<file path="src/rtl/vote_display_driver.sv">
// vote_display_driver
// Front-panel output stage. Takes a 14-bit binary tally on a one-cycle load
// strobe, converts it to four BCD digits with a sequential shift-add-3
// (double dabble) engine, and scans the result onto a 4-digit multiplexed
// common-anode seven-segment display.
//
// Ports:
//   clk        system clock, everything on posedge
//   rst_n      synchronous active-low reset
//   value[13:0] binary value, sampled when a load is accepted
//   load       one-cycle load strobe
//   busy       high while a conversion is in flight
//   done       one-cycle pulse after new digits are committed
//   an[3:0]    digit enables, active-low, an[0] = units
//   seg[6:0]   segments {g,f,e,d,c,b,a}, active-low
//   dp         decimal point, active-low, always off
//   dbg_state  current FSM state (IDLE=0, CONV=1, COMMIT=2)
//
// Handshake: a load is accepted on any posedge where load==1 and busy==0;
// while busy==1 load is ignored entirely (no queuing, value not sampled).
module vote_display_driver #(
  parameter int REFRESH_BITS = 16,
  parameter bit BLANK_LZ     = 1'b1
) (
  input  logic        clk,
  input  logic        rst_n,
  input  logic [13:0] value,
  input  logic        load,
  output logic        busy,
  output logic        done,
  output logic [3:0]  an,
  output logic [6:0]  seg,
  output logic        dp,
  output logic [1:0]  dbg_state
);

  localparam logic [1:0] S_IDLE   = 2'd0;
  localparam logic [1:0] S_CONV   = 2'd1;
  localparam logic [1:0] S_COMMIT = 2'd2;

  localparam logic [REFRESH_BITS-1:0] SCAN_ONE = {{(REFRESH_BITS-1){1'b0}}, 1'b1};

  logic [1:0]              state_q,  state_d;
  logic [13:0]             bin_q,    bin_d;
  logic [15:0]             bcd_q,    bcd_d;
  logic [3:0]              shcnt_q,  shcnt_d;
  logic                    ovfp_q,   ovfp_d;    // overflow of the value being converted
  logic [15:0]             digits_q, digits_d;  // committed display digits
  logic                    ovf_q,    ovf_d;     // overflow of the committed value
  logic                    done_q,   done_d;
  logic [REFRESH_BITS-1:0] scan_q,   scan_d;

  // One double-dabble step: correct every nibble >=5, then shift {bcd,bin}.
  logic [15:0] bcd_adj;
  logic [29:0] shifted;

  always_comb begin
    for (int i = 0; i < 4; i++) begin
      if (bcd_q[4*i +: 4] >= 4'd5) bcd_adj[4*i +: 4] = bcd_q[4*i +: 4] + 4'd3;
      else                         bcd_adj[4*i +: 4] = bcd_q[4*i +: 4];
    end
    shifted = {bcd_adj[14:0], bin_q, 1'b0};
  end

  always_comb begin
    state_d  = state_q;
    bin_d    = bin_q;
    bcd_d    = bcd_q;
    shcnt_d  = shcnt_q;
    ovfp_d   = ovfp_q;
    digits_d = digits_q;
    ovf_d    = ovf_q;
    done_d   = 1'b0;
    scan_d   = scan_q + SCAN_ONE;
    case (state_q)
      S_IDLE: begin
        if (load) begin
          bin_d   = value;
          bcd_d   = 16'd0;
          shcnt_d = 4'd0;
          ovfp_d  = (value > 14'd9999);
          state_d = S_CONV;
        end
      end
      S_CONV: begin
        bcd_d   = shifted[29:14];
        bin_d   = shifted[13:0];
        shcnt_d = shcnt_q + 4'd1;
        if (shcnt_q == 4'd13) state_d = S_COMMIT;
      end
      S_COMMIT: begin
        digits_d = bcd_q;
        ovf_d    = ovfp_q;
        done_d   = 1'b1;
        state_d  = S_IDLE;
      end
      default: state_d = S_IDLE;
    endcase
  end

  always_ff @(posedge clk) begin
    if (!rst_n) begin
      state_q  <= S_IDLE;
      bin_q    <= 14'd0;
      bcd_q    <= 16'd0;
      shcnt_q  <= 4'd0;
      ovfp_q   <= 1'b0;
      digits_q <= 16'd0;
      ovf_q    <= 1'b0;
      done_q   <= 1'b0;
      scan_q   <= '0;
    end else begin
      state_q  <= state_d;
      bin_q    <= bin_d;
      bcd_q    <= bcd_d;
      shcnt_q  <= shcnt_d;
      ovfp_q   <= ovfp_d;
      digits_q <= digits_d;
      ovf_q    <= ovf_d;
      done_q   <= done_d;
      scan_q   <= scan_d;
    end
  end

  // Display decode, purely combinational from registered state.
  logic [1:0] sel;
  logic [3:0] digit;
  logic [3:0] lz;        // lz[k]: digit k and everything above it are zero
  logic [6:0] seg_dec;

  always_comb begin
    sel   = scan_q[REFRESH_BITS-1 -: 2];
    digit = digits_q[{sel, 2'b00} +: 4];
    lz[3] = (digits_q[15:12] == 4'd0);
    lz[2] = lz[3] && (digits_q[11:8] == 4'd0);
    lz[1] = lz[2] && (digits_q[7:4] == 4'd0);
    lz[0] = 1'b0;      // units digit is always shown
    case (digit)
      4'd0:    seg_dec = 7'b1000000;
      4'd1:    seg_dec = 7'b1111001;
      4'd2:    seg_dec = 7'b0100100;
      4'd3:    seg_dec = 7'b0110000;
      4'd4:    seg_dec = 7'b0011001;
      4'd5:    seg_dec = 7'b0010010;
      4'd6:    seg_dec = 7'b0000010;
      4'd7:    seg_dec = 7'b1111000;
      4'd8:    seg_dec = 7'b0000000;
      4'd9:    seg_dec = 7'b0010000;
      default: seg_dec = 7'b1111111;
    endcase
    an = ~(4'b0001 << sel);
    if (ovf_q)                    seg = 7'b0111111;
    else if (BLANK_LZ && lz[sel]) seg = 7'b1111111;
    else                          seg = seg_dec;
  end

  assign busy      = (state_q != S_IDLE);
  assign done      = done_q;
  assign dp        = 1'b1;
  assign dbg_state = state_q;

endmodule

</file>
<file path="config.mk">
export PLATFORM = asap7
export DESIGN_NAME = vote_display_driver
export DESIGN_NICKNAME = d
export VERILOG_FILES = /design/src/rtl/vote_display_driver.sv
export SDC_FILE = /design/constraint.sdc
export NUM_CORES = 1
export LEC_CHECK = 0
export BUFFER_PORTS_ARGS = -buffer_cell BUFx2_ASAP7_75t_R
export CAP_MARGIN = 30
export CORE_ASPECT_RATIO = 2
export CORE_UTILIZATION = 65
export CORNER = BC
export DETAILED_ROUTE_END_ITERATION = 7
export PLACE_DENSITY = 0.95
export SYNTH_ARGS = -nofsm -noshare
export SYNTH_HDL_FRONTEND = slang
export SYNTH_SLANG_ARGS = --single-unit
export TNS_END_PERCENT = 5
</file>
<file path="constraint.sdc">
# times in ps, capacitances in fF
create_clock -name clk -period 590 [get_ports clk]
set_input_delay 29.5 -clock clk [delete_from_list [all_inputs] [get_ports clk]]
set_output_delay 29.5 -clock clk [all_outputs]
set_load 1 [all_outputs]
</file>
<file path="asap7_excerpts/config.mk">
# From asap7/config.mk (excerpt)
# The design's config.mk overrides what is set with ?=.
export DONT_USE_CELLS          = *x1p*_ASAP7* *xp*_ASAP7*
export DONT_USE_CELLS          += SDF* ICG*
export PLACE_DENSITY ?= 0.60
export MIN_ROUTING_LAYER       ?= M2
export MIN_CLK_ROUTING_LAYER   ?= M4
export MAX_ROUTING_LAYER       ?= M7
</file>
<file path="asap7_excerpts/tech.lef">
# From asap7/lef/asap7_tech_1x_201209.lef (excerpt)
LAYER M1
  TYPE ROUTING ;
  DIRECTION VERTICAL ;
  PITCH 0.036 ;
  WIDTH 0.018 ;
END M1
LAYER M2
  TYPE ROUTING ;
  DIRECTION HORIZONTAL ;
  WIDTH 0.018 ;
  PITCH 0.045 0.036 ;
END M2
LAYER M3
  TYPE ROUTING ;
  DIRECTION VERTICAL ;
  PITCH 0.036 ;
  WIDTH 0.018 ;
END M3
LAYER M4
  TYPE ROUTING ;
  DIRECTION HORIZONTAL ;
  PITCH 0.048 ;
  WIDTH 0.024 ;
END M4
LAYER M5
  TYPE ROUTING ;
  DIRECTION VERTICAL ;
  PITCH 0.048 ;
  WIDTH 0.024 ;
END M5
LAYER M6
  TYPE ROUTING ;
  DIRECTION HORIZONTAL ;
  PITCH 0.064 ;
  WIDTH 0.032 ;
END M6
LAYER M7
  TYPE ROUTING ;
  DIRECTION VERTICAL ;
  PITCH 0.064 ;
  WIDTH 0.032 ;
  TYPE ROUTING ;
  DIRECTION VERTICAL ;
END M7
# From asap7/lef/asap7sc7p5t_28_R_1x_220121a.lef (excerpt)
SITE asap7sc7p5t
  CLASS CORE ;
  SIZE 0.054 BY 0.270 ;
END asap7sc7p5t
</file>
<file path="asap7_excerpts/setRC.tcl">
# From asap7/setRC.tcl (excerpt)
# kohm/um and fF/um, for estimates until the routed wires are extracted.
set_layer_rc -layer M2 -resistance 4.62311E-02 -capacitance 1.84542E-01
set_layer_rc -layer M3 -resistance 3.63251E-02 -capacitance 1.53955E-01
set_layer_rc -layer M4 -resistance 2.03083E-02 -capacitance 1.89434E-01
set_layer_rc -layer M5 -resistance 1.93005E-02 -capacitance 1.71593E-01
set_layer_rc -layer M6 -resistance 1.18619E-02 -capacitance 1.76146E-01
set_layer_rc -layer M7 -resistance 1.25311E-02 -capacitance 1.47030E-01
set_wire_rc -signal -resistance 3.23151E-02 -capacitance 1.73323E-01
set_wire_rc -clock -resistance 5.13971E-02 -capacitance 1.44549E-01
</file>
<file path="asap7_excerpts/cells.lib">
/* An excerpt, not the whole library; the values are those that the flow read. Cells: for some kinds
   of gate, the type with the most total area after synthesis (run 1). It also covers part of the
   worst setup path after synthesis (run 1). Delay tables are given for some arcs of that path, cut
   to the rows and columns near its slews and loads. Of an arc's conditions, only those that set its
   delay on the path are kept. Units and nominal conditions, the same in each file, are given once.
   Everything else is left out. */
/* asap7/lib/NLDM/asap7sc7p5t_AO_RVT_FF_nldm_211120.lib.gz */
library (asap7sc7p5t_AO_RVT_FF_nldm_211120) {
  delay_model : table_lookup;
  capacitive_load_unit (1,ff);
  leakage_power_unit : "1pW";
  time_unit : "1ps";
  voltage_unit : "1V";
  input_threshold_pct_fall : 50;
  input_threshold_pct_rise : 50;
  nom_temperature : 0;
  nom_voltage : 0.77;
  output_threshold_pct_fall : 50;
  output_threshold_pct_rise : 50;
  slew_lower_threshold_pct_fall : 10;
  slew_lower_threshold_pct_rise : 10;
  slew_upper_threshold_pct_fall : 90;
  slew_upper_threshold_pct_rise : 90;
  operating_conditions (PVT_0P77V_0C) {
    process : 1;
    temperature : 0;
    voltage : 0.77;
  }
  lu_table_template (delay_template_7x7_x1) {
    variable_1 : input_net_transition;
    variable_2 : total_output_net_capacitance;
  }
  cell (AO21x1_ASAP7_75t_R) {
    area : 0.08748;
    leakage_power () {
      value : 82.0151;
    }
    pin (Y) {
      direction : output;
      function : "(A1 * A2) + (B)";
    }
    pin (A1) {
      direction : input;
      capacitance : 0.620008;
    }
    pin (A2) {
      direction : input;
      capacitance : 0.634173;
    }
    pin (B) {
      direction : input;
      capacitance : 0.634463;
    }
  }
  cell (AOI211x1_ASAP7_75t_R) {
    area : 0.17496;
    pin (Y) {
      direction : output;
      function : "(!A1 * !B * !C) + (!A2 * !B * !C)";
      timing () {
        related_pin : "A2";
        timing_sense : negative_unate;
        timing_type : combinational;
        cell_fall (delay_template_7x7_x1) {
          index_1 ("20, 40, 80");
          index_2 ("0.72, 1.44");
          values ( \
            "15.9487, 18.989", \
            "20.3911, 24.2984", \
            "26.3775, 31.3689" \
          );
        }
      }
    }
    pin (A1) {
      direction : input;
      capacitance : 0.91577;
    }
    pin (A2) {
      direction : input;
      capacitance : 0.997;
    }
    pin (B) {
      direction : input;
      capacitance : 0.975073;
    }
    pin (C) {
      direction : input;
      capacitance : 1.05968;
    }
  }
}
/* asap7/lib/NLDM/asap7sc7p5t_INVBUF_RVT_FF_nldm_220122.lib.gz */
library (asap7sc7p5t_INVBUF_RVT_FF_nldm_211120) {
  lu_table_template (delay_template_7x7_x1) {
    variable_1 : input_net_transition;
    variable_2 : total_output_net_capacitance;
  }
  cell (BUFx3_ASAP7_75t_R) {
    area : 0.08748;
    pin (Y) {
      direction : output;
      function : "A";
      timing () {
        related_pin : "A";
        timing_sense : positive_unate;
        timing_type : combinational;
        cell_fall (delay_template_7x7_x1) {
          index_1 ("10, 20, 40");
          index_2 ("5.76, 11.52");
          values ( \
            "18.1104, 22.91", \
            "21.196, 26.0084", \
            "26.0286, 30.9357" \
          );
        }
      }
    }
    pin (A) {
      direction : input;
      capacitance : 0.693513;
    }
  }
  cell (INVx3_ASAP7_75t_R) {
    area : 0.0729;
    pin (Y) {
      direction : output;
      function : "!A";
      timing () {
        related_pin : "A";
        timing_sense : negative_unate;
        timing_type : combinational;
        cell_rise (delay_template_7x7_x1) {
          index_1 ("5, 10, 20");
          index_2 ("2.88, 5.76");
          values ( \
            "5.65107, 8.23892", \
            "7.24391, 9.95335", \
            "9.47072, 13.0249" \
          );
        }
      }
    }
    pin (A) {
      direction : input;
      capacitance : 1.95945;
    }
  }
}
/* asap7/lib/NLDM/asap7sc7p5t_OA_RVT_FF_nldm_211120.lib.gz */
library (asap7sc7p5t_OA_RVT_FF_nldm_211120) {
  lu_table_template (delay_template_7x7_x1) {
    variable_1 : input_net_transition;
    variable_2 : total_output_net_capacitance;
  }
  cell (OA211x2_ASAP7_75t_R) {
    area : 0.11664;
    leakage_power () {
      value : 109.87;
    }
    pin (Y) {
      direction : output;
      function : "(A1 * B * C) + (A2 * B * C)";
    }
    pin (A1) {
      direction : input;
      capacitance : 0.541166;
    }
    pin (A2) {
      direction : input;
      capacitance : 0.570419;
    }
    pin (B) {
      direction : input;
      capacitance : 0.437017;
    }
    pin (C) {
      direction : input;
      capacitance : 0.447261;
    }
  }
  cell (OA21x2_ASAP7_75t_R) {
    area : 0.10206;
    pin (Y) {
      direction : output;
      function : "(A1 * B) + (A2 * B)";
      timing () {
        related_pin : "B";
        timing_sense : positive_unate;
        timing_type : combinational;
        when : "(A1 * A2)";
        cell_fall (delay_template_7x7_x1) {
          index_1 ("20, 40");
          index_2 ("1.44, 2.88");
          values ( \
            "17.1927, 19.2881", \
            "21.7549, 23.9414" \
          );
        }
      }
    }
    pin (A1) {
      direction : input;
      capacitance : 0.618357;
    }
    pin (A2) {
      direction : input;
      capacitance : 0.64849;
    }
    pin (B) {
      direction : input;
      capacitance : 0.636321;
    }
  }
}
/* asap7/lib/NLDM/asap7sc7p5t_SIMPLE_RVT_FF_nldm_211120.lib.gz */
library (asap7sc7p5t_SIMPLE_RVT_FF_nldm_250407) {
  lu_table_template (delay_template_7x7) {
    variable_1 : input_net_transition;
    variable_2 : total_output_net_capacitance;
  }
  cell (AND3x1_ASAP7_75t_R) {
    area : 0.08748;
    cell_leakage_power : 64.4823;
    leakage_power () {
      value : 64.4823;
    }
    pin (Y) {
      direction : output;
      function : "(A * B * C)";
    }
    pin (A) {
      direction : input;
      capacitance : 0.653322;
    }
    pin (B) {
      direction : input;
      capacitance : 0.612447;
    }
    pin (C) {
      direction : input;
      capacitance : 0.645417;
    }
  }
  cell (NAND2x1_ASAP7_75t_R) {
    area : 0.08748;
    cell_leakage_power : 73.0228;
    leakage_power () {
      value : 73.0228;
    }
    pin (Y) {
      direction : output;
      function : "(!A) + (!B)";
    }
    pin (A) {
      direction : input;
      capacitance : 1.07898;
    }
    pin (B) {
      direction : input;
      capacitance : 1.08055;
    }
  }
  cell (OR4x1_ASAP7_75t_R) {
    area : 0.10206;
    pin (Y) {
      direction : output;
      function : "(A) + (B) + (C) + (D)";
      timing () {
        related_pin : "D";
        timing_sense : positive_unate;
        timing_type : combinational;
        cell_fall (delay_template_7x7) {
          index_1 ("10, 20");
          index_2 ("2.88, 5.76");
          values ( \
            "33.85, 41.7729", \
            "35.3639, 43.2724" \
          );
        }
      }
    }
    pin (A) {
      direction : input;
      capacitance : 0.65693;
    }
    pin (B) {
      direction : input;
      capacitance : 0.613645;
    }
    pin (C) {
      direction : input;
      capacitance : 0.612334;
    }
    pin (D) {
      direction : input;
      capacitance : 0.630443;
    }
  }
}
/* asap7/lib/NLDM/asap7sc7p5t_SEQ_RVT_FF_nldm_220123.lib */
library (asap7sc7p5t_SEQ_RVT_FF_nldm_220123) {
  lu_table_template (delay_template_7x7) {
    variable_1 : input_net_transition;
    variable_2 : total_output_net_capacitance;
  }
  cell (DFFHQNx1_ASAP7_75t_R) {
    area : 0.2916;
    leakage_power () {
      value : 150.698;
    }
    pin (QN) {
      direction : output;
      function : "IQN";
      timing () {
        related_pin : "CLK";
        timing_sense : non_unate;
        timing_type : rising_edge;
        cell_fall (delay_template_7x7) {
          index_1 ("5, 10");
          index_2 ("0.72, 1.44");
          values ( \
            "32.221, 35.789", \
            "33.746, 37.3171" \
          );
        }
      }
    }
    pin (CLK) {
      direction : input;
      capacitance : 0.52201;
    }
    pin (D) {
      direction : input;
      capacitance : 0.62135;
    }
    ff (IQN,IQNN) {
      clocked_on : "CLK";
      next_state : "!D";
    }
  }
}
</file>
=== Use of the excerpt's cells after synthesis (run 1) ===
{| class="wikitable"
|+ Cells by type
! cell type !! count !! total area (um^2)
|-
| DFFHQNx1 || 71 || 20.704
|-
| NAND2x1 || 57 || 4.986
|-
| OA211x2 || 37 || 4.316
|-
| AO21x1 || 43 || 3.762
|-
| AND3x1 || 23 || 2.012
|-
| OA21x2 || 15 || 1.531
|-
| AOI211x1 || 7 || 1.225
|-
| OR4x1 || 7 || 0.714
|-
| BUFx3 || 5 || 0.437
|-
| INVx3 || 1 || 0.073
|-
| types not in the excerpt (23) || 158 || 14.653
|-
| total || 424 || 54.413
|}

=== Slew, load and delay along the worst setup path after synthesis (run 1) ===
OpenSTA, ideal clock, no wires.

* Path kind: flip-flop to output port
* Launch clock arrival: 0.0 ps

{| class="wikitable"
|+ Arcs
! cell type !! arc !! edges !! input transition (ps) !! load (fF) !! arc delay (ps) !! arrival at the output (ps)
|-
| DFFHQNx1 || CLK to QN || rise to fall || 0.0 || 0.69 || 30.6 || 30.6
|-
| BUFx3 || A to Y || fall to fall || 12.7 || 6.90 || 19.9 || 50.5
|-
| INVx3 || A to Y || fall to rise || 14.6 || 4.96 || 10.5 || 61.0
|-
| BUFx3 || A to Y || rise to rise || 13.5 || 9.45 || 22.0 || 83.0
|-
| AOI211x1 || A2 to Y || rise to fall || 21.9 || 0.63 || 16.0 || 99.0
|-
| OR4x1 || D to Y || fall to fall || 18.5 || 4.00 || 38.2 || 137.2
|-
| OA21x2 || B to Y || fall to fall || 26.0 || 0.65 || 17.4 || 154.6
|-
| OR3x1 || C to Y || fall to fall || 6.2 || 1.00 || 21.0 || 175.6
|}

* Arrival time: 175.6 ps
* Data required time: 560.5 ps
* Slack: 384.9 ps

==> run summary, run 1 <==
The maximum operating frequency came out at 3260 MHz. The final antenna-violating net count is 0. Setup slack closes at 283 ps. The post-detailed-route wirelength per cell came out at ~1.7 um. CTS saw 71 sinks. Among all flip-flop cells after synthesis, the most frequent one is DFFHQNx1_ASAP7_75t_R. Summed over all layers, the global routing overflow is 0.

Summing every instance area after synthesis gives 54.4 sq um. The required time of the critical path is 561 ps. The share of the Yosys chip area taken by registers is 0.380. The total of buffers placed on input and output ports came out at 31. The transition time at the pin with the least slew margin came out at 184 ps. The worst max-slew margin expressed relative to the limit is 0.425. The number of design rule violations left after detail routing came out at 0. The I/O pin total came out at 33. Along the worst path, the maximum fanout reaches 16.

The via count of the first global-routing pass came out at 3666. The count of vias placed by the detailed router is 3742. The number of antenna diodes came out at 0. Counting along the longest clock path gives a buffer depth of 2.

Dividing the detail-routed via count by the number of cells gives 6.96. The filler cell count in the final layout is 406. The post-cts resize count came out at 0. The total M3 wirelength after detailed routing is 546 um. Max-cap violations in this run came to 0. The combined flip-flop and latch cell area came out at 20.7 sq um. The setup path with the least slack is of type reg -> out.

The static leakage power is 38.5 nW. The multi-input combinational cells in the finished layout cover a total of 30.1 sq um. The core region area is 81.5 sq um. After clock tree synthesis, the setup repair step added 0 buffers. Setup violations remaining at the end of the flow were counted as 0.

The count of synthesis-stage warnings from yosys came out at 1. The pre-CTS setup slack is 333 ps. The number of pins exceeding their max-slew limit in the final report is 0.

The number of different library cells in the post-synthesis netlist is 33. The fraction of the cycle the final worst path needs came out at 0.521. The effective utilization at floorplan came out at 0.667. The cell count after synthesis came out at between 400 and 500. The number of hold violations in the final report is 0. The buffer cell driving the clock tree root is BUFx4_ASAP7_75t_R. The clock tree synthesis step divided the H-tree into 3 levels.

The proportion of register bits with asynchronous set or reset after synthesis came out at 0. After the last flow step, the layout net total stands at 458. After clock tree synthesis, the clock-pin slew on the worst setup and hold paths is 16 ps. The last weighted congestion value of the routability-driven placer is around 0.60. The vertical die dimension is ~15 um. The post-synth net total came out at around 440. Averaged over all synthesized cells, the footprint is about 0.13 sq um. The critical path goes through INVx3, AOI211x1, OR4x1, OA21x2, OR3x1, BUFx2. STA classifies the critical path startpoint as a register. In the final layout, the share of cells above drive strength 1 is 0.315. In this run the core area contains 47 standard-cell rows. Across the routed clock network, the largest skew measured is 2.86 ps. The peak per-stage delay on the critical path is roughly 75 ps. Before antenna repair, the detailed router went through 4 iterations.

Setup repair after global routing left no endpoint under its margin. The arrival time reported for the critical path endpoint is 278 ps. The total CTS buffers is 9. The highest layer touched by signal routing is M5. The die footprint came out at 127 sq um. The power density relative to cell area is approximately 5900 mW/mm^2.

The wire length the detailed router placed on M2 is slightly below 300 um. The area growth from synthesis to layout is 8.79%. Summed over all nets, wire length on M4 after detailed routing comes to 56 um.

The clock latency at the later pin of the worst-skew pair came out at 46 ps. The first global-routing pass estimated around 1500 um of wire. The total wire length after detailed routing came out at 932 um.

The width of the die came out at about 8.5 um. The internal reg-to-reg setup slack came out at 354 ps. For the final routed database, the setup TNS stands at 0 ps. Hold repair after CTS inserted 0 buffers. The global routing usage summed across all routing layers is 0.0929. The worst-path cell with the longest stage delay is DFFHQNx1_ASAP7_75t_R. TritonCTS built the clock tree. The number of design-rule violations left by the first detailed-router iteration came out at between 100 and 150. The tightest min-delay check is of the in -> reg type.

The estimated wirelength of the detail-placed design came out at 703 um. Entering global routing, the biggest net connects 70 pins. The minimum clock period after layout came out at 307 ps. In this run, synthesis produced a sequential element count of 71.

The flow ran to the end, and the final reports show no timing, DRC or antenna violations. The capturing element type of the critical path is an output port. The worst voltage drop across the vdd grid is 1.77 mV.
[cells by family after synthesis]
kind of cell,synth area share
XOR/XNOR,0.0180
buffers and inverters,0.0654
AO/OA/AOI/OAI,0.282
other,0.000804
flip-flops,0.380
AND/OR/NAND/NOR,0.253
[path summary, 6_finish.rpt]
kind	from	cells past startpoint	endpoint
max	scan_q[14]	6	seg[4]
min	value[0]	3	bin_q[0]
max reg2reg	dbg_state[1]	3	digits_q[0]
min reg2reg	bin_q[13]	1	bcd_q[0]
[cells in the final DEF, fill, tap and decap left out, types with 7 or more instances in the layout]
master and count:
DFFHQNx1_ASAP7_75t_R 71, NAND2x1_ASAP7_75t_R 57, AO21x1_ASAP7_75t_R 43, OA211x2_ASAP7_75t_R 37, BUFx2_ASAP7_75t_R 33, INVx1_ASAP7_75t_R 31
AND3x1_ASAP7_75t_R 23, NOR2x1_ASAP7_75t_R 20, AND2x2_ASAP7_75t_R 18, OA21x2_ASAP7_75t_R 15, AO32x1_ASAP7_75t_R 12, BUFx4_ASAP7_75t_R 9
OR2x2_ASAP7_75t_R 8, AND4x1_ASAP7_75t_R 8, AOI211x1_ASAP7_75t_R 7, OR4x1_ASAP7_75t_R 7
[area by class of cell]
cell class,count,area share
tie cells,1,0.000739
repair buffers,32,0.0426
multi-input cells,292,0.509
inverters,34,0.0261
well taps,94,0.0463
clock buffers,14,0.0259
flip-flops and latches,71,0.350
[report_power, final]
group          switching [mW]  internal, mW
Combinational          0.0190        0.0170
Sequential            0.00582         0.188
Clock                  0.0587        0.0601
Total                  0.0835         0.266
[flip-flops by register name (all words and copies together), names as in the netlist]
| signal | cells |
|---|---|
| scan_q | 16 |
| bin_q | 14 |
| dbg_state | 2 |
| ovf_q | 1 |
| ovfp_q | 1 |
| digits_q | 16 |
| bcd_q | 16 |
| shcnt_q | 4 |
| done | 1 |
[metal layers]
metal | global-route usage | vias up
M7 | 0 | -
M6 | 0 | 0
M5 | 0.0388 | 0
M4 | 0.0258 | 32
M3 | 0.221 | 159
M2 | 0.158 | 2016
M1 | - | 1535
[cell usage after synthesis, types with 4 or more instances]
master	instances	area [sq um]
AND3x1_ASAP7_75t_R	23	2.01
AO21x1_ASAP7_75t_R	43	3.76
AO211x2_ASAP7_75t_R	6	1.40
NAND2x1_ASAP7_75t_R	57	4.99
AOI211x1_ASAP7_75t_R	7	1.22
BUFx2_ASAP7_75t_R	20	1.46
OA211x2_ASAP7_75t_R	37	4.32
OAI21x1_ASAP7_75t_R	4	0.467
AO32x1_ASAP7_75t_R	12	1.40
OR2x2_ASAP7_75t_R	8	0.700
OR4x1_ASAP7_75t_R	7	0.714
AO22x1_ASAP7_75t_R	5	0.656
OR3x1_ASAP7_75t_R	6	0.525
DFFHQNx1_ASAP7_75t_R	71	20.7
INVx1_ASAP7_75t_R	31	1.36
BUFx3_ASAP7_75t_R	5	0.437
NOR2x1_ASAP7_75t_R	20	1.75
AND2x2_ASAP7_75t_R	18	1.57
OA21x2_ASAP7_75t_R	15	1.53
XNOR2x2_ASAP7_75t_R	4	0.642
AND4x1_ASAP7_75t_R	8	0.816
[per-stage QoR]
stage / cell area (sq um) / power, mW / util / hold WS [ps] / cells
floorplan: 54.4 / 0.231 / - / 35.8 / 424
global placement: 57.4 / 0.235 / 0.704 / 37.0 / 523
detailed placement: 57.7 / 0.236 / 0.707 / 37.5 / 524
CTS: 59.2 / 0.349 / 0.726 / 8.03 / 538
global route: 59.2 / 0.356 / 0.726 / 6.70 / 538
finish: 59.2 / 0.349 / 0.726 / 9.21 / 538
[critical path: cells and delay by family, from the launching register on]
family	cells	cell delay [ps]
flip-flops	1	75
AND/OR/NAND/NOR	2	61
buffers and inverters	2	51
AO/OA/AOI/OAI	2	42
(Power assumes the default switching activity.)
==> inputs of run 2 (changes only) <==
--- a/config.mk
+++ b/config.mk
@@ -5,13 +5,14 @@
 export SDC_FILE = /design/constraint.sdc
 export NUM_CORES = 1
 export LEC_CHECK = 0
+export ABC_AREA = 1
 export BUFFER_PORTS_ARGS = -buffer_cell BUFx2_ASAP7_75t_R
 export CAP_MARGIN = 30
 export CORE_ASPECT_RATIO = 2
-export CORE_UTILIZATION = 65
+export CORE_UTILIZATION = 60
 export CORNER = BC
 export DETAILED_ROUTE_END_ITERATION = 7
-export PLACE_DENSITY = 0.95
+export PLACE_DENSITY = 0.89
 export SYNTH_ARGS = -nofsm -noshare
 export SYNTH_HDL_FRONTEND = slang
 export SYNTH_SLANG_ARGS = --single-unit
==> constraint.sdc (replaced) <==
# times in ps, capacitances in fF
create_clock -name clk -period 303 [get_ports clk]
set_input_delay 15.15 -clock clk [delete_from_list [all_inputs] [get_ports clk]]
set_output_delay 15.15 -clock clk [all_outputs]
set_load 1 [all_outputs]
==> run 2 against run 1 <==
  * Sequential power is 94% higher
  * Global-route usage decreased by 0.23 points
  * Synthesized cell count is 13% higher
==> run summary, run 2 <==
The final number of setup-violating endpoints came out at 0 (unchanged). The total instance count after detailed placement came to 597 (was 524). The worst reg2reg path endpoint is bin_q[8] (was digits_q[0]). The detail-routed via count per cell came to 6.25 (was 6.96). The total wire length after detailed routing came out at 983 um (was 932 um).

Dividing the final minimum period by the clock period gives 0.914. The core region area came to 95.2 sq um (was 81.5 sq um). The transition time at the pin with the least slew margin is 95.8 ps (was 184 ps).

The worst voltage drop across the vdd grid came to 3.26 mV (was 1.77 mV). The synthesized area divided by synthesized cell count came out at 0.121 sq um (was 0.128 sq um). The final layout net count came out at 541 (was 458). The estimated wirelength of the detail-placed design came out at 757 um (was 703 um). The sequential area share after synthesis came out at 0.356 (was 0.380).

The die footprint came out at 143 sq um (was 127 sq um). The post-synthesis sequential element count is 71 (unchanged). The commonest register cell after synthesis is DFFHQNx1_ASAP7_75t_R (unchanged). The ratio of cells with drive above 1 in the final layout came out at 0.284 (was 0.315).

The vertical die dimension is 15.9 um (was 14.9 um). The source of the critical timing path was scan_q[14] (unchanged). The reported max-cap violation count came to 0 (unchanged).

The via count of the first global-routing pass is 3999 (was 3666). The number of antenna diodes is 0 (unchanged). Cell-by-cell listing of the critical path: BUFx3, NOR2x1, OAI21x1, INVx1, NOR2x1, NOR2x2, NOR2x2, OAI21x1, BUFx2 (was INVx3, AOI211x1, OR4x1, OA21x2, OR3x1, BUFx2). The worst-path cell with the longest stage delay is DFFHQNx1_ASAP7_75t_R (unchanged).

Timing would allow up to 3610 MHz. The required time of the critical path is 288 ps (was 561 ps). The classification of the worst setup path is reg -> out (unchanged). The last weighted congestion value of the routability-driven placer came out at 0.579 (was 0.600). The total number of cells along the worst setup path came out at 9 (was 6).

The count of synthesis-stage warnings from yosys is 1 (unchanged). The cell taking the most area after synthesis was DFFHQNx1_ASAP7_75t_R (unchanged). The post-CTS clock slew at the launch and capture registers of the worst setup and hold paths is 18 ps (was 16 ps). The worst hold-check slack came out at 4.62 ps (was 9.21 ps).

The final worst clock skew is 2.96 ps (was 2.86 ps). The post-cts resize count came out at 0 (unchanged). The wire length of the first global-routing pass was 1670 um (was 1520 um). The global routing usage summed across all routing layers came to 0.0906 (was 0.0929). The kind of start point of the critical path is a register (unchanged). Result of the run: complete, no violations (unchanged). The worst path needs 277 ps of the cycle, external delays included.

The number of H-tree levels came out at 3 (unchanged). The arrival time reported for the critical path endpoint was 262 ps (was 278 ps). The worst max-slew margin expressed relative to the limit is 0.701 (was 0.425). The TritonCTS clock tree is built (unchanged). RSZ-0062 raised after global routing: false (unchanged). The width of the die is 8.96 um (was 8.47 um). The buffer cell driving the clock tree root is BUFx4_ASAP7_75t_R (unchanged). The number of hold violations in the final report came out at 0 (unchanged). The sum of overflow across all layers after global routing came to 0 (unchanged). The buffer and inverter count on the worst path came out at 3 (was 2). The final cell count without fillers came out at 631 (was 538). Biggest registers after layout: bcd_q x16, digits_q x16, scan_q x16 (unchanged). The proportion of register bits with asynchronous set or reset after synthesis is 0 (unchanged).

The number of pins exceeding their max-slew limit in the final report came out at 0 (unchanged). Commonest non-fill, non-tap cells in the layout: DFFHQNx1_ASAP7_75t_R (71), INVx1_ASAP7_75t_R (64), NAND2x1_ASAP7_75t_R (64) (was DFFHQNx1_ASAP7_75t_R (71), NAND2x1_ASAP7_75t_R (57), AO21x1_ASAP7_75t_R (43)). The clock latency at the later pin of the worst-skew pair is 47 ps (was 46 ps). The critical-path maximum fanout is 19 (was 16). The kind of path behind the tightest hold check is in -> reg (unchanged).

The capturing element type of the critical path is an output port (unchanged). The most common cell in the synthesized netlist was DFFHQNx1_ASAP7_75t_R (unchanged). The I/O pin total came to 33 (unchanged).

The effective utilization at floorplan was 0.611 (was 0.667). The number of design-rule violations left by the first detailed-router iteration came out at 87 (was 140). The number of clock sinks seen by CTS is 71 (unchanged).

The total CTS buffers is 9 (unchanged). Leading cell types by total area after synthesis: DFFHQNx1_ASAP7_75t_R (36%), NAND2x1_ASAP7_75t_R (9.6%), NOR2x1_ASAP7_75t_R (7.1%) (was DFFHQNx1_ASAP7_75t_R (38%), NAND2x1_ASAP7_75t_R (9.2%), OA211x2_ASAP7_75t_R (7.9%)). The post-synthesis instance area came to 58.2 sq um (was 54.4 sq um). The internal reg-to-reg setup slack came out at 61 ps (was 354 ps). The number of cell rows came out at 51 (was 47). The number of cells on the worst reg-to-reg path came to 5 (was 3). The detailed-routing iteration count for the pre-antenna-repair pass came out at 4 (unchanged). The final antenna-violating net count is 0 (unchanged). The post-detailed-route wirelength per cell came out at 1.56 um (was 1.73 um). The number of different library cells in the post-synthesis netlist was 31 (was 33). The static leakage power came out at 40.8 nW (was 38.5 nW).

The total negative setup slack came to 0 ps (unchanged). The cts-stage hold buffer count came out at 18 (was 0). The number of design rule violations left after detail routing is 0 (unchanged). The power density relative to cell area came out at 11100 mW/mm^2 (was 5900 mW/mm^2). Ranking of synthesized cells by instance count: DFFHQNx1_ASAP7_75t_R (71), INVx1_ASAP7_75t_R (64), NAND2x1_ASAP7_75t_R (64) (was DFFHQNx1_ASAP7_75t_R (71), NAND2x1_ASAP7_75t_R (57), AO21x1_ASAP7_75t_R (43)). The peak per-stage delay on the critical path is 50 ps (was 75 ps). The termination of the worst setup path is seg[5] (was seg[4]).

The number of buffers added for setup after CTS came out at 0 (unchanged). The post-synth net total is 496 (was 441). The cell count after synthesis came out at 479 (was 424). The area share of the largest cell type after synthesis came out at 0.356 (was 0.380). The leading cell type in the layout, fill and taps excluded is DFFHQNx1_ASAP7_75t_R (unchanged). The start point of the worst hold path is rst_n (was value[0]).

The total of buffers placed on input and output ports is 31 (unchanged). The critical path's top delay family is simple AND/OR/NAND/NOR gates (was flip-flops). The number of buffers on the longest clock path is 2 (unchanged).

The maximum number of pins on one net before global-route repair is 36 (was 70). The reg-to-reg critical path startpoint is dbg_state[0] (was dbg_state[1]). The layout overhead on the synthesized area was 11.9% (was 8.79%).

The count of vias placed by the detailed router is 3942 (was 3742). The total chip power came to 0.722 mW (was 0.349 mW).
==> run 2: area by class of cell <==
cell class / instances / area [sq um]
Fill cell: 471 / 30.1
Clock inverter: 4 / 0.292
Tie cell: 1 / 0.0437
Inverter: 68 / 3.08
Tap cell: 102 / 2.97
Clock buffer: 12 / 1.59
Multi-Input combinational cell: 315 / 32.0
Sequential cell: 71 / 20.7
Timing Repair Buffer: 58 / 4.42
==> run 2: kinds of logic after synthesis <==
family,share of synthesized area
AND/OR/NAND/NOR,0.269
AO/OA/AOI/OAI,0.267
buffers and inverters,0.0932
flip-flops,0.356
XOR/XNOR,0.0138
other,0.000752
==> run 2: power by group <==
group          internal [mW]  switching [mW]  total [mW]
clock network          0.137           0.131       0.268
registers              0.366          0.0101       0.376
logic                 0.0359          0.0418      0.0778
total                  0.539           0.183       0.722
==> run 2: metrics by stage <==
stage	util	setup slack [ps]	cell area (sq um)
detailed placement	0.651	64.7	61.9
floorplan	-	122	58.2
CTS	0.684	25.7	65.1
global placement	0.651	70.6	61.9
finish	0.684	26.1	65.1
global route	0.684	12.3	65.1
==> run 2: how the worst min path moves through the flow <==
stage / end / slack, ps / cells past startpoint
after CTS: bcd_q[11] / 3 / 3
after global placement: bin_q[0] / 32 / 2
after global routing: bcd_q[11] / 3 / 3
after floorplan: bin_q[0] / 20 / 1
after detailed placement: bin_q[0] / 32 / 2
final: bcd_q[11] / 5 / 3
==> run 2: worst register-to-register path, stage delays in order, from the launching register on <==
cell and delay, ps:
DFFHQNx1_ASAP7_75t_R 79, INVx2_ASAP7_75t_R 16, OAI21x1_ASAP7_75t_R 35, INVx1_ASAP7_75t_R 44, OA211x2_ASAP7_75t_R 44, AOI211x1_ASAP7_75t_R 11
==> run 2: routing by layer <==
| layer | wire [um] | up-vias | GRT usage |
|---|---|---|---|
| M1 | - | 1660 | - |
| M2 | 298 | 2119 | 0.151 |
| M3 | 589 | 135 | 0.220 |
| M4 | 63 | 28 | 0.0304 |
| M5 | 32 | 0 | 0.0312 |
| M6 | 0 | 0 | 0 |
| M7 | 0 | - | 0 |
==> inputs of run 3 (changes only) <==
--- a/config.mk
+++ b/config.mk
@@ -9,10 +9,11 @@
 export BUFFER_PORTS_ARGS = -buffer_cell BUFx2_ASAP7_75t_R
 export CAP_MARGIN = 30
 export CORE_ASPECT_RATIO = 2
-export CORE_UTILIZATION = 60
+export CORE_UTILIZATION = 55
 export CORNER = BC
 export DETAILED_ROUTE_END_ITERATION = 7
-export PLACE_DENSITY = 0.89
+export HOLD_SLACK_MARGIN = 12.0
+export PLACE_DENSITY = 0.87
 export SYNTH_ARGS = -nofsm -noshare
 export SYNTH_HDL_FRONTEND = slang
 export SYNTH_SLANG_ARGS = --single-unit
==> constraint.sdc (replaced) <==
# times in ps, capacitances in fF
create_clock -name clk -period 240 [get_ports clk]
set_input_delay 12 -clock clk [delete_from_list [all_inputs] [get_ports clk]]
set_output_delay 12 -clock clk [all_outputs]
set_load 1 [all_outputs]
==> run 3 against run 2 <==
  * The flow now finishes with violations (setup timing)
  * Wire length up 7.0%
  * Non-clock buffer count rose by 32
  * Via count grew 5.7%
  * Clock power is 35% higher
  * Combinational power grew 44%
  * Critical endpoint is now seg[2]
==> run summary, run 3 (same netlist as run 2, synthesis figures left out) <==
Result of the run: finished, violations left (was complete, no violations). The checks that failed: setup timing. The capturing element type of the critical path is an output port (unchanged).

The last weighted congestion value of the routability-driven placer is 0.566 (was 0.579). The detail-routed via count per cell is 6.25 (about the same). The post-detailed-route wirelength per cell was 1.58 um (was 1.56 um). The number of buffers on the longest clock path is 2 (unchanged). Biggest registers after layout: bcd_q x16, digits_q x16, scan_q x16 (unchanged). The vertical die dimension came out at 16.5 um (was 15.9 um). The required time of the critical path came out at 228 ps (was 288 ps). The worst hold-check slack came out at 14.2 ps (was 4.62 ps). The effective utilization at floorplan is 0.562 (was 0.611).

The total wire length after detailed routing came out at 1050 um (was 983 um). For this run, the top clock speed supported by timing is between 4000 and 5000 MHz. The internal reg-to-reg setup slack came out at 43 ps (was 61 ps). The setup slack after layout came to -5.90 ps (was 26.1 ps).

The number of cell rows is 53 (was 51). The final layout net count is 573 (was 541). The TritonCTS clock tree is built (unchanged). The core region area came out at 104 sq um (was 95.2 sq um).

The source of the critical timing path is scan_q[14] (unchanged). The number of antenna diodes came to 0 (unchanged). The start point of the worst hold path is value[0] (was rst_n).

The clock latency at the later pin of the worst-skew pair is 47 ps (about the same). The number of pins exceeding their max-slew limit in the final report was 0 (unchanged). The post-route cell area came out at 68.3 sq um (was 65.1 sq um). The maximum number of pins on one net before global-route repair is 37 (was 36).

The final worst clock skew is 3.13 ps (was 2.96 ps). Commonest non-fill, non-tap cells in the layout: DFFHQNx1_ASAP7_75t_R (70), BUFx2_ASAP7_75t_R (67), INVx1_ASAP7_75t_R (63) (was DFFHQNx1_ASAP7_75t_R (71), INVx1_ASAP7_75t_R (64), NAND2x1_ASAP7_75t_R (64)). The final antenna-violating net count came out at 0 (unchanged). RSZ-0062 raised after global routing: true (was false). The die footprint is 153 sq um (was 143 sq um).

The number of design rule violations left after detail routing came out at 0 (unchanged). The buffer cell driving the clock tree root is BUFx4_ASAP7_75t_R (unchanged). The number of hold violations in the final report came out at 0 (unchanged). The number of clock sinks seen by CTS came to 71 (unchanged). The arrival time reported for the critical path endpoint is 234 ps (was 262 ps). The detailed-routing iteration count for the pre-antenna-repair pass came out at 3 (was 4). The kind of path behind the tightest hold check was in -> reg (unchanged). The worst voltage drop across the vdd grid is 4.49 mV (was 3.26 mV). The number of design-rule violations left by the first detailed-router iteration is 82 (was 87). The classification of the worst setup path is reg -> out (unchanged).

The static leakage power is 44.1 nW (was 40.8 nW). The final number of setup-violating endpoints is 7 (was 0). The ratio of cells with drive above 1 in the final layout is 0.335 (was 0.284).

The cell area after placement came to 62.4 sq um (was 61.9 sq um). The estimated wirelength of the detail-placed design is 742 um (was 757 um). The total CTS buffers is 9 (unchanged). The via count of the first global-routing pass is 4088 (was 3999). The I/O pin total came to 33 (unchanged).

The total of buffers placed on input and output ports came to 31 (unchanged). The count of vias placed by the detailed router is 4167 (was 3942). The layout overhead on the synthesized area was 17.4% (was 11.9%).

The leading cell type in the layout, fill and taps excluded is DFFHQNx1_ASAP7_75t_R (unchanged). The critical-path maximum fanout is 8 (was 19). The reg-to-reg critical path startpoint is scan_q[0] (was dbg_state[0]). The global routing usage summed across all routing layers came out at 0.0860 (was 0.0906). The utilization of the core after routing was 0.660 (was 0.684). The pre-CTS setup slack was 24.7 ps (was 64.7 ps). The filler cell count in the final layout was 482 (was 471). The worst max-slew margin expressed relative to the limit came out at 0.741 (was 0.701). The width of the die came out at 9.27 um (was 8.96 um). The transition time at the pin with the least slew margin is 82.8 ps (was 95.8 ps). The post-CTS clock slew at the launch and capture registers of the worst setup and hold paths is 18 ps (about the same). The minimum clock period after layout came out at 246 ps.

The power density relative to cell area was 13800 mW/mm^2 (was 11100 mW/mm^2). The kind of start point of the critical path is a register (unchanged). The reported max-cap violation count was 0 (unchanged). The fraction of the cycle the final worst path needs came out at 1.02.

The sum of overflow across all layers after global routing came out at 0 (unchanged). The wire length of the first global-routing pass is 1750 um (was 1670 um). The number of H-tree levels came out at 3 (unchanged).
==> run 3: changes by cell type in the layout (fill, tap and decap cells not counted), sizes merged <==
cell  delta
BUF     +31
INV      +1
==> run 3: critical path: stages, from the launching register on <==
cell	delay [ps]
DFFHQNx2_ASAP7_75t_R	55
BUFx6f_ASAP7_75t_R	22
NOR2x1_ASAP7_75t_R	11
OAI21x1_ASAP7_75t_R	11
NAND2x2_ASAP7_75t_R	18
NOR2x2_ASAP7_75t_R	15
NOR2x2_ASAP7_75t_R	12
NOR2x2_ASAP7_75t_R	15
NAND2x1_ASAP7_75t_R	10
BUFx2_ASAP7_75t_R	14
==> run 3: per-stage QoR <==
step,cells,power (mW),setup TNS [ps]
floorplan,479,0.564,0
finish,667,0.944,-32.7
detailed placement,604,0.584,0
CTS,667,0.944,-17.4
global route,667,0.961,-88.3
global placement,604,0.583,0
==> run 3: layout make-up <==
type / instances / area, sq um / share of cell area
flip-flops and latches: 71 / 20.7 / 0.303
tie cells: 1 / 0.0437 / 0.000640
repair buffers: 90 / 7.07 / 0.104
well taps: 106 / 3.09 / 0.0453
clock inverters: 5 / 0.437 / 0.00640
inverters: 68 / 3.11 / 0.0455
clock buffers: 11 / 1.59 / 0.0233
multi-input cells: 315 / 32.3 / 0.472
==> run 3: final timing paths <==
kind           endpoint  cells after the start
max              seg[2]                      9
min            bin_q[0]                      5
max reg2reg  scan_q[15]                      8
min reg2reg  scan_q[10]                      1
==> run 3: report_power, final <==
part / leakage, nW / internal (mW) / switching [mW] / total (mW)
registers: 11.7 / 0.461 / 0.00944 / 0.471
clock network: 1.70 / 0.186 / 0.176 / 0.362
logic: 30.7 / 0.0528 / 0.0589 / 0.112
==> run 3: repair_timing <==
item                                    CTS  global route
endpoints found under the hold margin    25             0
pin swaps                                 4             3
endpoints found under the setup margin    7             7
resized for setup                         8             1
cloned                                    1             0
setup buffers                             9             0
hold buffers                             37             0
==> run 3: per-layer routing <==
layer / GRT usage / part of all wire / wire, um / up-vias
M6: 0 / 0 / 0 / 0
M5: 0.0334 / 0.037 / 39 / 0
M1: - / - / - / 1724
M3: 0.206 / 0.59 / 618 / 191
M2: 0.150 / 0.31 / 331 / 2217
M4: 0.0209 / 0.058 / 61 / 35
M7: 0 / 0 / 0 / -
